===== config.mk =====
export PLATFORM = ihp-sg13g2
export DESIGN_NAME = rgb565_burst_writer
export DESIGN_NICKNAME = d
export VERILOG_FILES = /design/src/rtl/rgb565_burst_writer_pkg.sv /design/src/rtl/rgb565_burst_writer_sync_fifo_fwft.sv /design/src/rtl/rgb565_burst_writer.sv
export SDC_FILE = /design/constraint.sdc
export NUM_CORES = 1
export LEC_CHECK = 0
export BUFFER_PORTS_ARGS = -buffer_cell sg13g2_buf_4
export CAP_MARGIN = 20
export CORE_ASPECT_RATIO = 0.8
export CORE_MARGIN = 24
export CORE_UTILIZATION = 55
export CTS_CLUSTER_DIAMETER = 30
export CTS_CLUSTER_SIZE = 8
export DETAILED_ROUTE_END_ITERATION = 10
export PLACE_DENSITY = 0.75
export SLEW_MARGIN = 20
export SYNTH_ARGS = -nofsm -noshare
export SYNTH_HDL_FRONTEND = slang
export SYNTH_HIERARCHICAL = 1
export SYNTH_SLANG_ARGS = --single-unit

===== constraint.sdc =====
create_clock -name iCLK -period 5.41 [get_ports iCLK]
set_clock_uncertainty 0.15 [all_clocks]
set_input_delay 0.541 -clock iCLK [delete_from_list [all_inputs] [get_ports iCLK]]
set_output_delay 0.541 -clock iCLK [all_outputs]
set_load 0.01 [all_outputs]

===== src/rtl/rgb565_burst_writer_pkg.sv =====
// Shared types and constants for the RGB565 frame-buffer burst writer.
// Holds the write FSM encoding, pixel/word widths, frame geometry and the pixel conversion.
package rgb565_burst_writer_pkg;

    typedef enum logic [1:0] {
        ST_IDLE = 2'd0,
        ST_ADDR = 2'd1,
        ST_DATA = 2'd2,
        ST_RESP = 2'd3
    } wr_state_t;

    localparam int RGB565_W       = 16;
    localparam int BYTES_PER_WORD = 4;
    localparam int FRAME_H_PIX    = 640;
    localparam int FRAME_V_PIX    = 480;

    // Keep the top bits of each 12-bit channel; plain truncation, no rounding.
    function automatic logic [RGB565_W-1:0] to_rgb565(input logic [11:0] r,
                                                      input logic [11:0] g,
                                                      input logic [11:0] b);
        return {5'(r >> 7), 6'(g >> 6), 5'(b >> 7)};
    endfunction

endpackage


===== src/rtl/rgb565_burst_writer_sync_fifo_fwft.sv =====
// Synchronous first-word-fall-through FIFO: the head word is always visible on dout.
// A push into a full FIFO only lands when a pop frees a slot in the same cycle.
module sync_fifo_fwft #(
    parameter int WIDTH = 32,
    parameter int DEPTH = 16
) (
    input  logic                     clk,
    input  logic                     rst,
    input  logic                     push,
    input  logic [WIDTH-1:0]         din,
    input  logic                     pop,
    output logic [WIDTH-1:0]         dout,
    output logic [$clog2(DEPTH):0]   count,
    output logic                     full,
    output logic                     empty
);

    localparam int AW = $clog2(DEPTH);

    logic [WIDTH-1:0] mem [DEPTH];
    logic [AW-1:0]    rd_ptr;
    logic [AW-1:0]    wr_ptr;
    logic             do_push;
    logic             do_pop;

    assign full    = (count == (AW+1)'(DEPTH));
    assign empty   = (count == '0);
    assign do_pop  = pop && !empty;
    assign do_push = push && (!full || do_pop);
    assign dout    = mem[rd_ptr];

    always_ff @(posedge clk or posedge rst) begin
        if (rst) begin
            rd_ptr <= '0;
            wr_ptr <= '0;
            count  <= '0;
        end else begin
            if (do_push) wr_ptr <= wr_ptr + 1'b1;
            if (do_pop)  rd_ptr <= rd_ptr + 1'b1;
            case ({do_push, do_pop})
                2'b10:   count <= count + 1'b1;
                2'b01:   count <= count - 1'b1;
                default: count <= count;
            endcase
        end
    end

    always_ff @(posedge clk) begin
        if (do_push) mem[wr_ptr] <= din;
    end

endmodule


===== src/rtl/rgb565_burst_writer.sv =====
// Packs pairs of RGB565 pixels into 32-bit words and writes them to the frame buffer
// as fixed-length incrementing AXI write bursts, wrapping at the end of each frame.
module rgb565_burst_writer
    import rgb565_burst_writer_pkg::*;
#(
    parameter int                ADDR_W      = 32,
    parameter logic [ADDR_W-1:0] BASE_ADDR   = '0,
    parameter int                BURST_LEN   = 8,
    parameter int                FIFO_DEPTH  = 16,
    parameter int                FRAME_WORDS = 153600
) (
    input  logic              iCLK,
    input  logic              iRST,
    input  logic [11:0]       iRed,
    input  logic [11:0]       iGreen,
    input  logic [11:0]       iBlue,
    input  logic              iDVAL,
    input  logic [10:0]       iX_Cont,
    input  logic [10:0]       iY_Cont,
    output logic [ADDR_W-1:0] oAWADDR,
    output logic [7:0]        oAWLEN,
    output logic              oAWVALID,
    input  logic              iAWREADY,
    output logic [31:0]       oWDATA,
    output logic              oWLAST,
    output logic              oWVALID,
    input  logic              iWREADY,
    input  logic              iBVALID,
    output logic              oBREADY,
    output logic              oOVERFLOW,
    output logic              oFRAME_DONE,
    output wr_state_t         oDBG_STATE
);

    localparam int                CNT_W       = $clog2(FIFO_DEPTH) + 1;
    localparam logic [ADDR_W-1:0] BURST_BYTES = ADDR_W'(BURST_LEN * BYTES_PER_WORD);
    localparam logic [3:0]        LAST_BEAT   = 4'(BURST_LEN - 1);

    // Handshakes: a transfer happens on a rising clock edge where valid and ready are both 1;
    // once raised, valid and its payload stay stable until that edge.

    logic [RGB565_W-1:0] px;
    logic                frame_start;
    logic                half_valid;
    logic [RGB565_W-1:0] half_px;
    logic                restart_pend;
    logic                push;
    logic                pop;

    logic [31:0]         fifo_dout;
    logic [CNT_W-1:0]    fifo_count;
    logic                fifo_full;
    logic                fifo_empty;

    wr_state_t           state;
    logic [ADDR_W-1:0]   addr_q;
    logic [ADDR_W-1:0]   idle_addr;
    logic [31:0]         word_cnt;
    logic [31:0]         next_word_cnt;
    logic [3:0]          beat;
    logic [ADDR_W-1:0]   awaddr_q;
    logic                awvalid_q;
    logic                wvalid_q;
    logic                wlast_q;
    logic                bready_q;
    logic                frame_done_q;
    logic                overflow_q;

    assign px          = to_rgb565(iRed, iGreen, iBlue);
    assign frame_start = iDVAL && (iX_Cont == '0) && (iY_Cont == '0);
    assign push        = iDVAL && !frame_start && half_valid;
    assign pop         = wvalid_q && iWREADY && !fifo_empty;

    // Pair packing; a frame-start pixel always opens a fresh pair and requests an address restart.
    always_ff @(posedge iCLK or posedge iRST) begin
        if (iRST) begin
            half_valid   <= 1'b0;
            half_px      <= '0;
            restart_pend <= 1'b0;
        end else begin
            if (frame_start) begin
                half_px    <= px;
                half_valid <= 1'b1;
            end else if (iDVAL) begin
                if (half_valid) begin
                    half_valid <= 1'b0;
                end else begin
                    half_px    <= px;
                    half_valid <= 1'b1;
                end
            end
            if (frame_start)             restart_pend <= 1'b1;
            else if (state == ST_IDLE)   restart_pend <= 1'b0;
        end
    end

    always_ff @(posedge iCLK or posedge iRST) begin
        if (iRST)                               overflow_q <= 1'b0;
        else if (push && fifo_full && !pop)     overflow_q <= 1'b1;
    end

    sync_fifo_fwft #(
        .WIDTH (32),
        .DEPTH (FIFO_DEPTH)
    ) u_fifo (
        .clk   (iCLK),
        .rst   (iRST),
        .push  (push),
        .din   ({px, half_px}),
        .pop   (pop),
        .dout  (fifo_dout),
        .count (fifo_count),
        .full  (fifo_full),
        .empty (fifo_empty)
    );

    assign idle_addr     = restart_pend ? BASE_ADDR : addr_q;
    assign next_word_cnt = word_cnt + 32'(BURST_LEN);

    always_ff @(posedge iCLK or posedge iRST) begin
        if (iRST) begin
            state        <= ST_IDLE;
            addr_q       <= BASE_ADDR;
            word_cnt     <= '0;
            beat         <= '0;
            awaddr_q     <= '0;
            awvalid_q    <= 1'b0;
            wvalid_q     <= 1'b0;
            wlast_q      <= 1'b0;
            bready_q     <= 1'b0;
            frame_done_q <= 1'b0;
        end else begin
            frame_done_q <= 1'b0;
            case (state)
                ST_IDLE: begin
                    if (restart_pend) begin
                        addr_q   <= BASE_ADDR;
                        word_cnt <= '0;
                    end
                    if (fifo_count >= CNT_W'(BURST_LEN)) begin
                        state     <= ST_ADDR;
                        awvalid_q <= 1'b1;
                        awaddr_q  <= idle_addr;
                    end
                end
                ST_ADDR: begin
                    if (iAWREADY) begin
                        awvalid_q <= 1'b0;
                        wvalid_q  <= 1'b1;
                        wlast_q   <= 1'b0;
                        beat      <= '0;
                        state     <= ST_DATA;
                    end
                end
                ST_DATA: begin
                    if (iWREADY) begin
                        beat <= beat + 4'd1;
                        if (wlast_q) begin
                            wvalid_q <= 1'b0;
                            wlast_q  <= 1'b0;
                            bready_q <= 1'b1;
                            state    <= ST_RESP;
                        end else begin
                            wlast_q <= ((beat + 4'd1) == LAST_BEAT);
                        end
                    end
                end
                ST_RESP: begin
                    if (iBVALID) begin
                        bready_q <= 1'b0;
                        state    <= ST_IDLE;
                        if (next_word_cnt == 32'(FRAME_WORDS)) begin
                            frame_done_q <= 1'b1;
                            addr_q       <= BASE_ADDR;
                            word_cnt     <= '0;
                        end else begin
                            addr_q   <= addr_q + BURST_BYTES;
                            word_cnt <= next_word_cnt;
                        end
                    end
                end
                default: state <= ST_IDLE;
            endcase
        end
    end

    assign oAWADDR     = awaddr_q;
    assign oAWLEN      = 8'(BURST_LEN - 1);
    assign oAWVALID    = awvalid_q;
    assign oWDATA      = wvalid_q ? fifo_dout : '0;
    assign oWLAST      = wlast_q;
    assign oWVALID     = wvalid_q;
    assign oBREADY     = bready_q;
    assign oOVERFLOW   = overflow_q;
    assign oFRAME_DONE = frame_done_q;
    assign oDBG_STATE  = state;

endmodule


==> run_results.csv, run 1 <==
group,metric,value,unit
timing,slew_headroom,73.9,%
worst_setup_path,cpMostUsedCell,"buf_1",
power_and_ir_drop,ir_worst_vdd,4500,µV
global_route,grt_antenna_before_repair,0,
final_layout,num_antenna_cells,0,
clock_network,holdBufCountCts,0,
final_layout,syn_to_final_growth,24.0,%
worst_setup_path,rr_worst_depth,10,
logic_synthesis,synth.distinct_cells,44,
die,die_w,411,µm
logic_synthesis,synth_cells,2454,
power_and_ir_drop,p_leak,2690,nW
die,io_pins,144,
routing,routed_wl,114000,µm
timing,max_slew.worst_pin.slew,654,ps
placed_design,dpl.hpwl,80800,µm
job,drv_cap,0,
global_route,grt_usage,10.5,%
logic_synthesis,avgSynthCellArea,23.6,µm²
global_route,grt-ovfl-total,0,
final_layout,most-common-layout-cells,"648 x dfrbpq_1, 566 x mux2_1, 515 x tiehi",
min_path,hold_end,"addr_q[2]",
clock_network,clk-insertion-delay-late,400,ps
timing,fin_setup_tns,0,ps
logic_synthesis,yosys_most_used_dff,"dfrbpq_1",
global_route,grt_max_degree,17,
final_layout,final_area,72000,µm²
timing,slew_violations,0,
clock_network,cts-htree-levels,5,
worst_setup_path,arrival,2830,ps
timing,drv_fanout,1,
logic_synthesis,ys_ff_latch,648,
final_layout,layout_commonest_cell,"dfrbpq_1",
worst_setup_path,cp-start-kind,"register",
worst_setup_path,crit_path_end_kind,"output pin",
worst_setup_path,rr_startpoint,"u_fifo/count[1]",
timing,period_minus_slack,3530,ps
timing,clock.fmax,0.284,GHz
routing,dr.pass1.iters,5,
routing,drt-vias-per-instance,6.20,
global_route,grt_pass1_wl,173000,µm
worst_setup_path,crit_required,4720,ps
run_status,failed_checks,"fanout limit",
power_and_ir_drop,total_power,0.0230,W
logic_synthesis,synth_area,58000,µm²
die,well_tap_count,0,
clock_network,root_buffer,"buf_16",
min_path,hold_path.class,"reg2reg",
routing,drtAntennaViolNets,0,
placed_design,place_area,61300,µm²
routing,vias,21100,
die,rows,76,
die,die-area,139000,µm²
routing,wl_per_cell,33.5,µm
timing,hold_ws,120,ps
clock_network,post_cts_resized,0,
timing,finalHoldViolCount,0,
timing,period_share,65.2,%
clock_network,clock-sinks,648,
routing,drc,0,
worst_setup_path,crit_path_max_fanout,8,
clock_network,cts_buffer_depth,4,
final_layout,nets,3354,
die,core-area,104000,µm²
min_path,min_from,"addr_q[2]",
global_route,first_global_vias,22500,
power_and_ir_drop,powerDensity,320,nW/µm²
final_layout,nFillCells,4224,
die,die_h,338,µm
worst_setup_path,slowest_stage,"buf_1",
clock_network,cts_setup_buffers,0,
timing,rsz0062_at_grt,"false",
logic_synthesis,ys.warnings.count,4,
clock_network,path_clk_slew,20,ps
routing,drtIter0Drc,1072,
worst_setup_path,max_stage_delay,400,ps
timing,finalSetupViolations,0,
clock_network,cts_buffers,198,
final_layout,drive_above_1_share,13.1,%
worst_setup_path,crit_chain,"buf_1, buf_1, buf_1, buf_1, mux4_1, a22oi_1, nand2_1, and2_1, buf_4",
placed_design,port_buffers,115,
min_path,hold_depth,1,
placed_design,gp_congestion,0.481,
worst_setup_path,r2r_end,"u_fifo/mem[15][10]",
run_status,status,"finished with violations",
logic_synthesis,yosysSeqAreaShare,54.7,%
worst_setup_path,regToRegSetupSlack,2610,ps
die,initial_core_util,55.7,%
worst_setup_path,crit_type,"reg2out",
clock_network,cts_tree,"built",
-- stage by stage --
stage / util [%] / setup WS (ps) / cells
6_report: 69.0 / 1890 / 3409
5_1_grt: 69.0 / 1630 / 3409
2_1_floorplan: - / 2410 / 2971
3_5_place_dp: 58.8 / 2250 / 3090
4_1_cts: 69.0 / 1800 / 3409
3_3_place_gp: 58.8 / 2290 / 3090
-- routing by layer --
layer / up-vias / track usage, % / wire length (µm)
Metal4: 8 / 0.230 / 3710
Metal5: - / 0 / 37
Metal1: 10600 / - / -
Metal2: 9941 / 26.2 / 60900
Metal3: 531 / 16.5 / 49600
-- sequential cells by signal, indices dropped and copies added, names as in the netlist, 2 cells and up --
name / cells
u_fifo/rd_ptr: 4
u_fifo/wr_ptr: 4
word_cnt: 29
addr_q: 32
beat: 4
half_px: 16
oAWADDR: 32
u_fifo/mem: 512
oDBG_STATE: 2
u_fifo/count: 5
-- synth_stat cells, types with 3 or more instances --
master	n	area (µm²)
o21ai_1	110	998
nand2_1	139	1010
a22oi_1	49	532
or2_1	27	245
mux4_1	92	3510
mux2_1	566	10300
nand2_2	5	54.4
nor4_2	3	65.3
and2_1	57	517
xor2_1	11	160
nor2b_1	11	99.8
nand4_1	27	294
nor3_2	6	98.0
buf_2	46	417
nor4_1	25	272
nand2b_1	72	653
or4_1	10	145
nor3_1	39	354
a21o_2	4	58.1
and4_1	4	58.1
buf_16	28	1270
dfrbpq_1	648	31700
nor2_1	45	327
nand3b_1	10	127
xnor2_1	9	131
buf_8	51	1200
a21oi_2	4	58.1
inv_1	29	158
nand3_1	81	735
nor2_2	12	131
a21o_1	25	318
or4_2	7	114
buf_4	29	421
buf_1	118	856
a21oi_1	20	181
a221oi_1	7	102
or3_1	18	229
-- final cells by class --
type                            instances  area (µm²)  area share [%]
Sequential cell                       648       31700            44.1
Multi-Input combinational cell       1500       21900            30.4
Clock buffer                          233       10100            14.0
Tie cell                              520        3770            5.24
Timing Repair Buffer                  391        3670            5.10
Clock inverter                         86         624           0.867
Inverter                               31         172           0.240
-- logic make-up after synthesis --
kind of cell,after synthesis,synth area share (%)
AOI/OAI and AO/OA,219,3.87
xor gates and xnor gates,20,0.500
buffers and inverters,303,7.48
DFF,648,54.7
muxes,659,23.8
other,3,0.0375
and+or+nand+nor,602,9.61
-- how the worst max path moves through the flow --
| stage | from | to | slack (ps) |
|---|---|---|---|
| after global placement | u_fifo/rd_ptr[0] | oWDATA[3] | 2290 |
| after detailed placement | iDVAL | u_fifo/mem[11][1] | 2250 |
| final | u_fifo/rd_ptr[0] | oWDATA[3] | 1890 |
| after CTS | u_fifo/rd_ptr[0] | oWDATA[3] | 1800 |
| after global routing | u_fifo/rd_ptr[0] | oWDATA[3] | 1630 |
| after floorplan | iRST | addr_q[0] | 2410 |
-- power by group --
| part | switching, W | internal [W] |
|---|---|---|
| combinational | 0.00217 | 0.00274 |
| sequential | 0.000786 | 0.00913 |
| clock | 0.00215 | 0.00602 |
-- worst max-delay path, delay by kind of cell, from the launching register on --
| family | cells | cell delay, ps |
|---|---|---|
| buffers and inverters | 5 | 1420 |
| AND/OR/NAND/NOR | 2 | 370 |
| multiplexers | 1 | 320 |
| flip-flops | 1 | 200 |
| AO/OA/AOI/OAI | 1 | 110 |
No activity file was read; power rests on OpenSTA's default activity.
==> run 2, diff against run 1 <==
Settings changed: PLACE_DENSITY 0.75 to 0.78.
Clock period 5.41 ns to 2.9 ns, I/O delays scaled along.
==> run 2 against run 1 <==
Net effect: the flow still finishes with violations (fanout limit); clock-buffer cell count down 2; wire length increased by 4.4%; utilization increased by 0.84 points; worst setup slack got worse by 1700 ps; cell count increased by 1.3%; non-clock buffer count increased by 62; register-to-register slack got worse by 2100 ps; via count up 2.7%.
==> run_results.csv, run 2 (synthesis gave the netlist of run 1 again) <==
group,metric,value,unit
worst_setup_path,crit_chain,"buf_2, buf_1, mux4_1, a22oi_1, nand2_1, and2_1, buf_4",
timing,finalSetupViolations,0,
clock_network,cts_buffer_depth,4,
global_route,grt_antenna_before_repair,0,
final_layout,seq_area,31700,µm²
final_layout,nets,3412,
power_and_ir_drop,total_power,0.0431,W
final_layout,num_antenna_cells,0,
worst_setup_path,max_stage_delay,440,ps
routing,wl_per_cell,34.5,µm
clock_network,clk-insertion-delay-late,400,ps
die,io_pins,144,
clock_network,clock-sinks,648,
final_layout,regMostFlops,"u_fifo/mem",
run_status,status,"finished with violations",
timing,rsz0062_at_grt,"false",
final_layout,multi_input_area,21900,µm²
worst_setup_path,crit_required,2460,ps
min_path,hold_path.class,"in2async",
global_route,grt_usage,11.0,%
timing,finalHoldViolCount,0,
worst_setup_path,slowest_stage,"buf_1",
routing,drc,0,
global_route,grt_pass1_wl,180000,µm
timing,fin_ws,203,ps
worst_setup_path,arrival,2260,ps
placed_design,place_area,61800,µm²
routing,wl_metal2,64200,µm
die,die-area,139000,µm²
final_layout,layout_commonest_cell,"dfrbpq_1",
routing,top_layer,"Metal5",
timing,clock.fmax,0.371,GHz
placed_design,gp_congestion,0.472,
global_route,grt-ovfl-total,0,
die,initial_core_util,55.7,%
clock_network,root_buffer,"buf_16",
worst_setup_path,cp.buffers_inverters,3,
worst_setup_path,cp-start-kind,"register",
timing,period_share,93.0,%
final_layout,drive_above_1_share,14.1,%
global_route,grt_max_degree,17,
worst_setup_path,crit_path_max_fanout,8,
placed_design,dpl.hpwl,82100,µm
timing,slew_violations,0,
run_status,failed_checks,"fanout limit",
clock_network,path_clk_slew,20,ps
final_layout,largest_reg_flops,512,
routing,vias,21700,
timing,hold_ws,84.6,ps
worst_setup_path,crit_type,"reg2out",
routing,routed-wl-metal4,4010,µm
die,well_tap_count,0,
global_route,first_global_vias,22900,
power_and_ir_drop,p_leak,2670,nW
timing,period_minus_slack,2700,ps
final_layout,nFillCells,4114,
final_layout,most-common-layout-cells,"648 x dfrbpq_1, 566 x mux2_1, 515 x tiehi",
final_layout,final_area,72800,µm²
timing,fin_setup_tns,0,ps
worst_setup_path,crit_path_end_kind,"output pin",
die,rows,76,
routing,routed_wl,119000,µm
clock_network,cts-htree-levels,5,
clock_network,cts_buffers,194,
worst_setup_path,crit_family,"buffers and inverters",
die,die_h,338,µm
clock_network,cts_tree,"built",
power_and_ir_drop,powerDensity,592,nW/µm²
routing,drt-vias-per-instance,6.28,
routing,dr.pass1.iters,5,
die,die_w,411,µm
power_and_ir_drop,ir_worst_vdd,8280,µV
placed_design,place_ws,251,ps
job,drv_cap,0,
timing,slew_headroom,80.8,%
timing,max_slew.worst_pin.slew,481,ps
routing,drtIter0Drc,1192,
routing,drtAntennaViolNets,0,
die,core-area,104000,µm²
placed_design,port_buffers,115,
routing,dr_wl_metal3,51100,µm
final_layout,syn_to_final_growth,25.5,%
timing,drv_fanout,1,
[run 2: cell types whose count changed in the layout (fill, tap and decap cells not counted), sizes merged]
cell         change
dlygate4sd3     +23
buf             +37
inv             -14
[run 2: final timing paths]
kind | start | endpoint | slack, ps | depth (start not counted)
max in group asynchronous | iRST | addr_q[20] | 1640 | 5
min | iRST | half_valid | 80 | 2
min in group iCLK | iBVALID | word_cnt[5] | 120 | 4
max reg2reg | u_fifo/count[1] | u_fifo/mem[15][4] | 490 | 10
max | u_fifo/rd_ptr[0] | oWDATA[5] | 200 | 7
min reg2reg | addr_q[1] | addr_q[1] | 130 | 1
[run 2: worst reg2reg max path: stages (launching register included)]
cell and delay (ps):
dfrbpq_1 260, or4_2 190, nor2_2 60, nor3_1 310, nor2b_2 90, buf_1 190, a21o_2 210, nor2_2 110
buf_1 260, buf_1 250, mux2_1 220
[run 2: routing by layer]
metal | GRT usage (%) | vias to the layer above
Metal2 | 27.8 | 10400
Metal3 | 17.1 | 585
Metal1 | - | 10700
Metal4 | 0.203 | 3
Metal5 | 0 | -
[run 2: layout make-up]
class / count / share of cell area (%)
Sequential cell: 648 / 43.6
Multi-Input combinational cell: 1500 / 30.1
Tie cell: 520 / 5.18
Clock buffer: 231 / 13.8
Timing Repair Buffer: 453 / 6.45
Inverter: 31 / 0.237
Clock inverter: 72 / 0.640
[run 2: through the flow]
stage,instances,util [%]
final,3455,69.9
after global routing,3455,69.9
after CTS,3446,69.8
after detailed placement,3120,59.3
after global placement,3120,59.3
after floorplan,2971,-
[run 2: repair_timing]
action                     in CTS  in global routing
setup endpoints to repair       0                164
setup buffers                   0                  9
resized for setup               0                  4
hold endpoints to repair       49                  0
hold buffers                   23                  0
[run 2: power breakdown]
part | internal [W] | switching, W | total, W
clock network | 0.0112 | 0.00398 | 0.0152
logic | 0.00519 | 0.00424 | 0.00944
registers | 0.0170 | 0.00150 | 0.0185
==> run 3, diff against run 2 <==
Clock period 2.9 ns to 2.3 ns, I/O delays scaled along.
==> run 3 against run 2 <==
Net effect: the run still ends with fanout limit unresolved; wire length decreased by 1.3%; worst setup slack got worse by 82 ps; total power increased by 27%; worst hold slack got worse by 9.0 ps; sequential cell count unchanged; via count increased by 0.21%; first-iteration DRC count increased by 3.9%; non-clock buffer count increased by 24; die area unchanged; critical endpoint is now oWDATA[7]; largest cell class unchanged.
==> run_results.csv, run 3 (synthesis gave the netlist of run 1 again) <==
group,metric,value,unit
clock_network,root_buffer,"buf_16",
clock_network,cts_buffers,200,
placed_design,place_inst,3149,
die,die-area,139000,µm²
job,drv_cap,0,
global_route,grt_pass1_wl,178000,µm
final_layout,nets,3442,
worst_setup_path,crit_path_end_kind,"output pin",
die,die_w,411,µm
timing,finalHoldViolCount,0,
power_and_ir_drop,ir_worst_vdd,9600,µV
die,io_pins,144,
final_layout,final_area,73700,µm²
run_status,status,"finished with violations",
worst_setup_path,crit_path_max_fanout,8,
die,core-area,104000,µm²
power_and_ir_drop,p_leak,2640,nW
placed_design,place_ws,167,ps
final_layout,most-common-layout-cells,"644 x dfrbpq_1, 566 x mux2_1, 515 x tiehi",
power_and_ir_drop,power_switching,0.0123,W
worst_setup_path,crit_required,1920,ps
worst_setup_path,arrival,1800,ps
die,rows,76,
routing,routed_wl,118000,µm
power_and_ir_drop,pwr-share-clk,35.4,%
routing,drt-vias-per-instance,6.23,
timing,clock.fmax,0.459,GHz
die,well_tap_count,0,
final_layout,largest_reg_flops,512,
final_layout,syn_to_final_growth,27.0,%
global_route,grt_usage,10.8,%
routing,vias,21800,
routing,wl_per_cell,33.7,µm
final_layout,layout_commonest_cell,"dfrbpq_1",
run_status,failed_checks,"fanout limit",
final_layout,num_antenna_cells,0,
routing,drc,0,
global_route,use_metal2,27.0,%
routing,dr.pass1.iters,5,
worst_setup_path,regToRegSetupSlack,190,ps
timing,hold_ws,75.6,ps
final_layout,regMostFlops,"u_fifo/mem",
clock_network,cts_tree,"built",
clock_network,clk-insertion-delay-late,400,ps
clock_network,cts_buffer_depth,4,
timing,drv_fanout,1,
timing,rsz0062_at_grt,"true",
placed_design,gp_congestion,0.486,
min_path,hold_path.class,"in2reg",
clock_network,clock-sinks,648,
routing,drtIter0Drc,1239,
final_layout,drive_above_1_share,17.0,%
final_layout,instances_no_fill,3493,
global_route,grt_antenna_before_repair,0,
die,initial_core_util,55.7,%
global_route,grt-ovfl-total,0,
global_route,grt_max_degree,17,
worst_setup_path,crit_type,"reg2out",
power_and_ir_drop,powerDensity,745,nW/µm²
global_route,grt.metal4_usage,0.167,%
timing,finalSetupViolations,0,
placed_design,dpl.hpwl,82000,µm
power_and_ir_drop,p_seq_share,42.6,%
power_and_ir_drop,swShare,22.5,%
placed_design,port_buffers,115,
timing,period_minus_slack,2180,ps
power_and_ir_drop,p_int,0.0426,W
worst_setup_path,cp-start-kind,"register",
power_and_ir_drop,p_comb_share,22.0,%
routing,drtAntennaViolNets,0,
timing,fin_ws,122,ps
timing,period_share,94.7,%
global_route,first_global_vias,23000,
global_route,metal3_usage,16.9,%
clock_network,cts-htree-levels,5,
clock_network,path_clk_slew,20,ps
die,die_h,338,µm
timing,max_slew.worst_pin.slew,664,ps
global_route,grt-busiest-layer,"Metal2",
timing,slew_violations,0,
timing,slew_headroom,73.5,%
placed_design,place_area,62300,µm²
[run 3: critical path, cell delays in order, from the launching register on]
cell,delay [ps]
dfrbpq_2,240
buf_8,130
buf_2,180
buf_4,180
mux4_1,260
a22oi_1,120
nand2_1,110
and2_1,110
buf_4,80
[run 3: worst paths after layout]
kind | from | endpoint | cells past startpoint
min | iBVALID | addr_q[5] | 4
min in group asynchronous | iRST | u_fifo/count[3] | 3
max reg2reg | word_cnt[3] | addr_q[9] | 9
min reg2reg | addr_q[4] | addr_q[4] | 1
max | u_fifo/rd_ptr[0] | oWDATA[7] | 8
max in group asynchronous | iRST | word_cnt[27] | 6
[run 3: power by group through the flow]
stage                     Sequential, W  Combinational (W)  Clock, W
after floorplan                  0.0226            0.00880         0
after global placement           0.0232             0.0114         0
after detailed placement         0.0234             0.0117         0
after CTS                        0.0234             0.0120    0.0195
after global routing             0.0237             0.0129    0.0200
final                            0.0234             0.0121    0.0195
[run 3: through the flow]
stage	TNS, ps	power (W)	util (%)
2_1_floorplan	0	0.0314	-
3_3_place_gp	0	0.0346	59.8
3_5_place_dp	0	0.0351	59.8
4_1_cts	0	0.0548	70.6
5_1_grt	-42.3	0.0567	70.7
6_report	0	0.0549	70.7
[run 3: metal layers]
metal | wire length [µm] | up-vias
Metal1 | - | 10800
Metal5 | 52 | -
Metal3 | 50800 | 605
Metal4 | 3980 | 9
Metal2 | 62900 | 10300
[run 3: cell type report]
class                   count  area [µm²]
multi-input cells        1500       21900
repair buffers            477        5300
tie cells                 520        3770
clock inverters            79         561
flip-flops and latches    648       31800
inverters                  31         174
clock buffers             238       10200
fillers                  4025       30500
[run 3: what timing repair did]
item,in CTS,in global routing
gates resized for setup,36,23
setup buffers,0,4
hold buffers,23,0
pin swaps,0,2
endpoints found under the hold margin,61,0
endpoints found under the setup margin,31,28
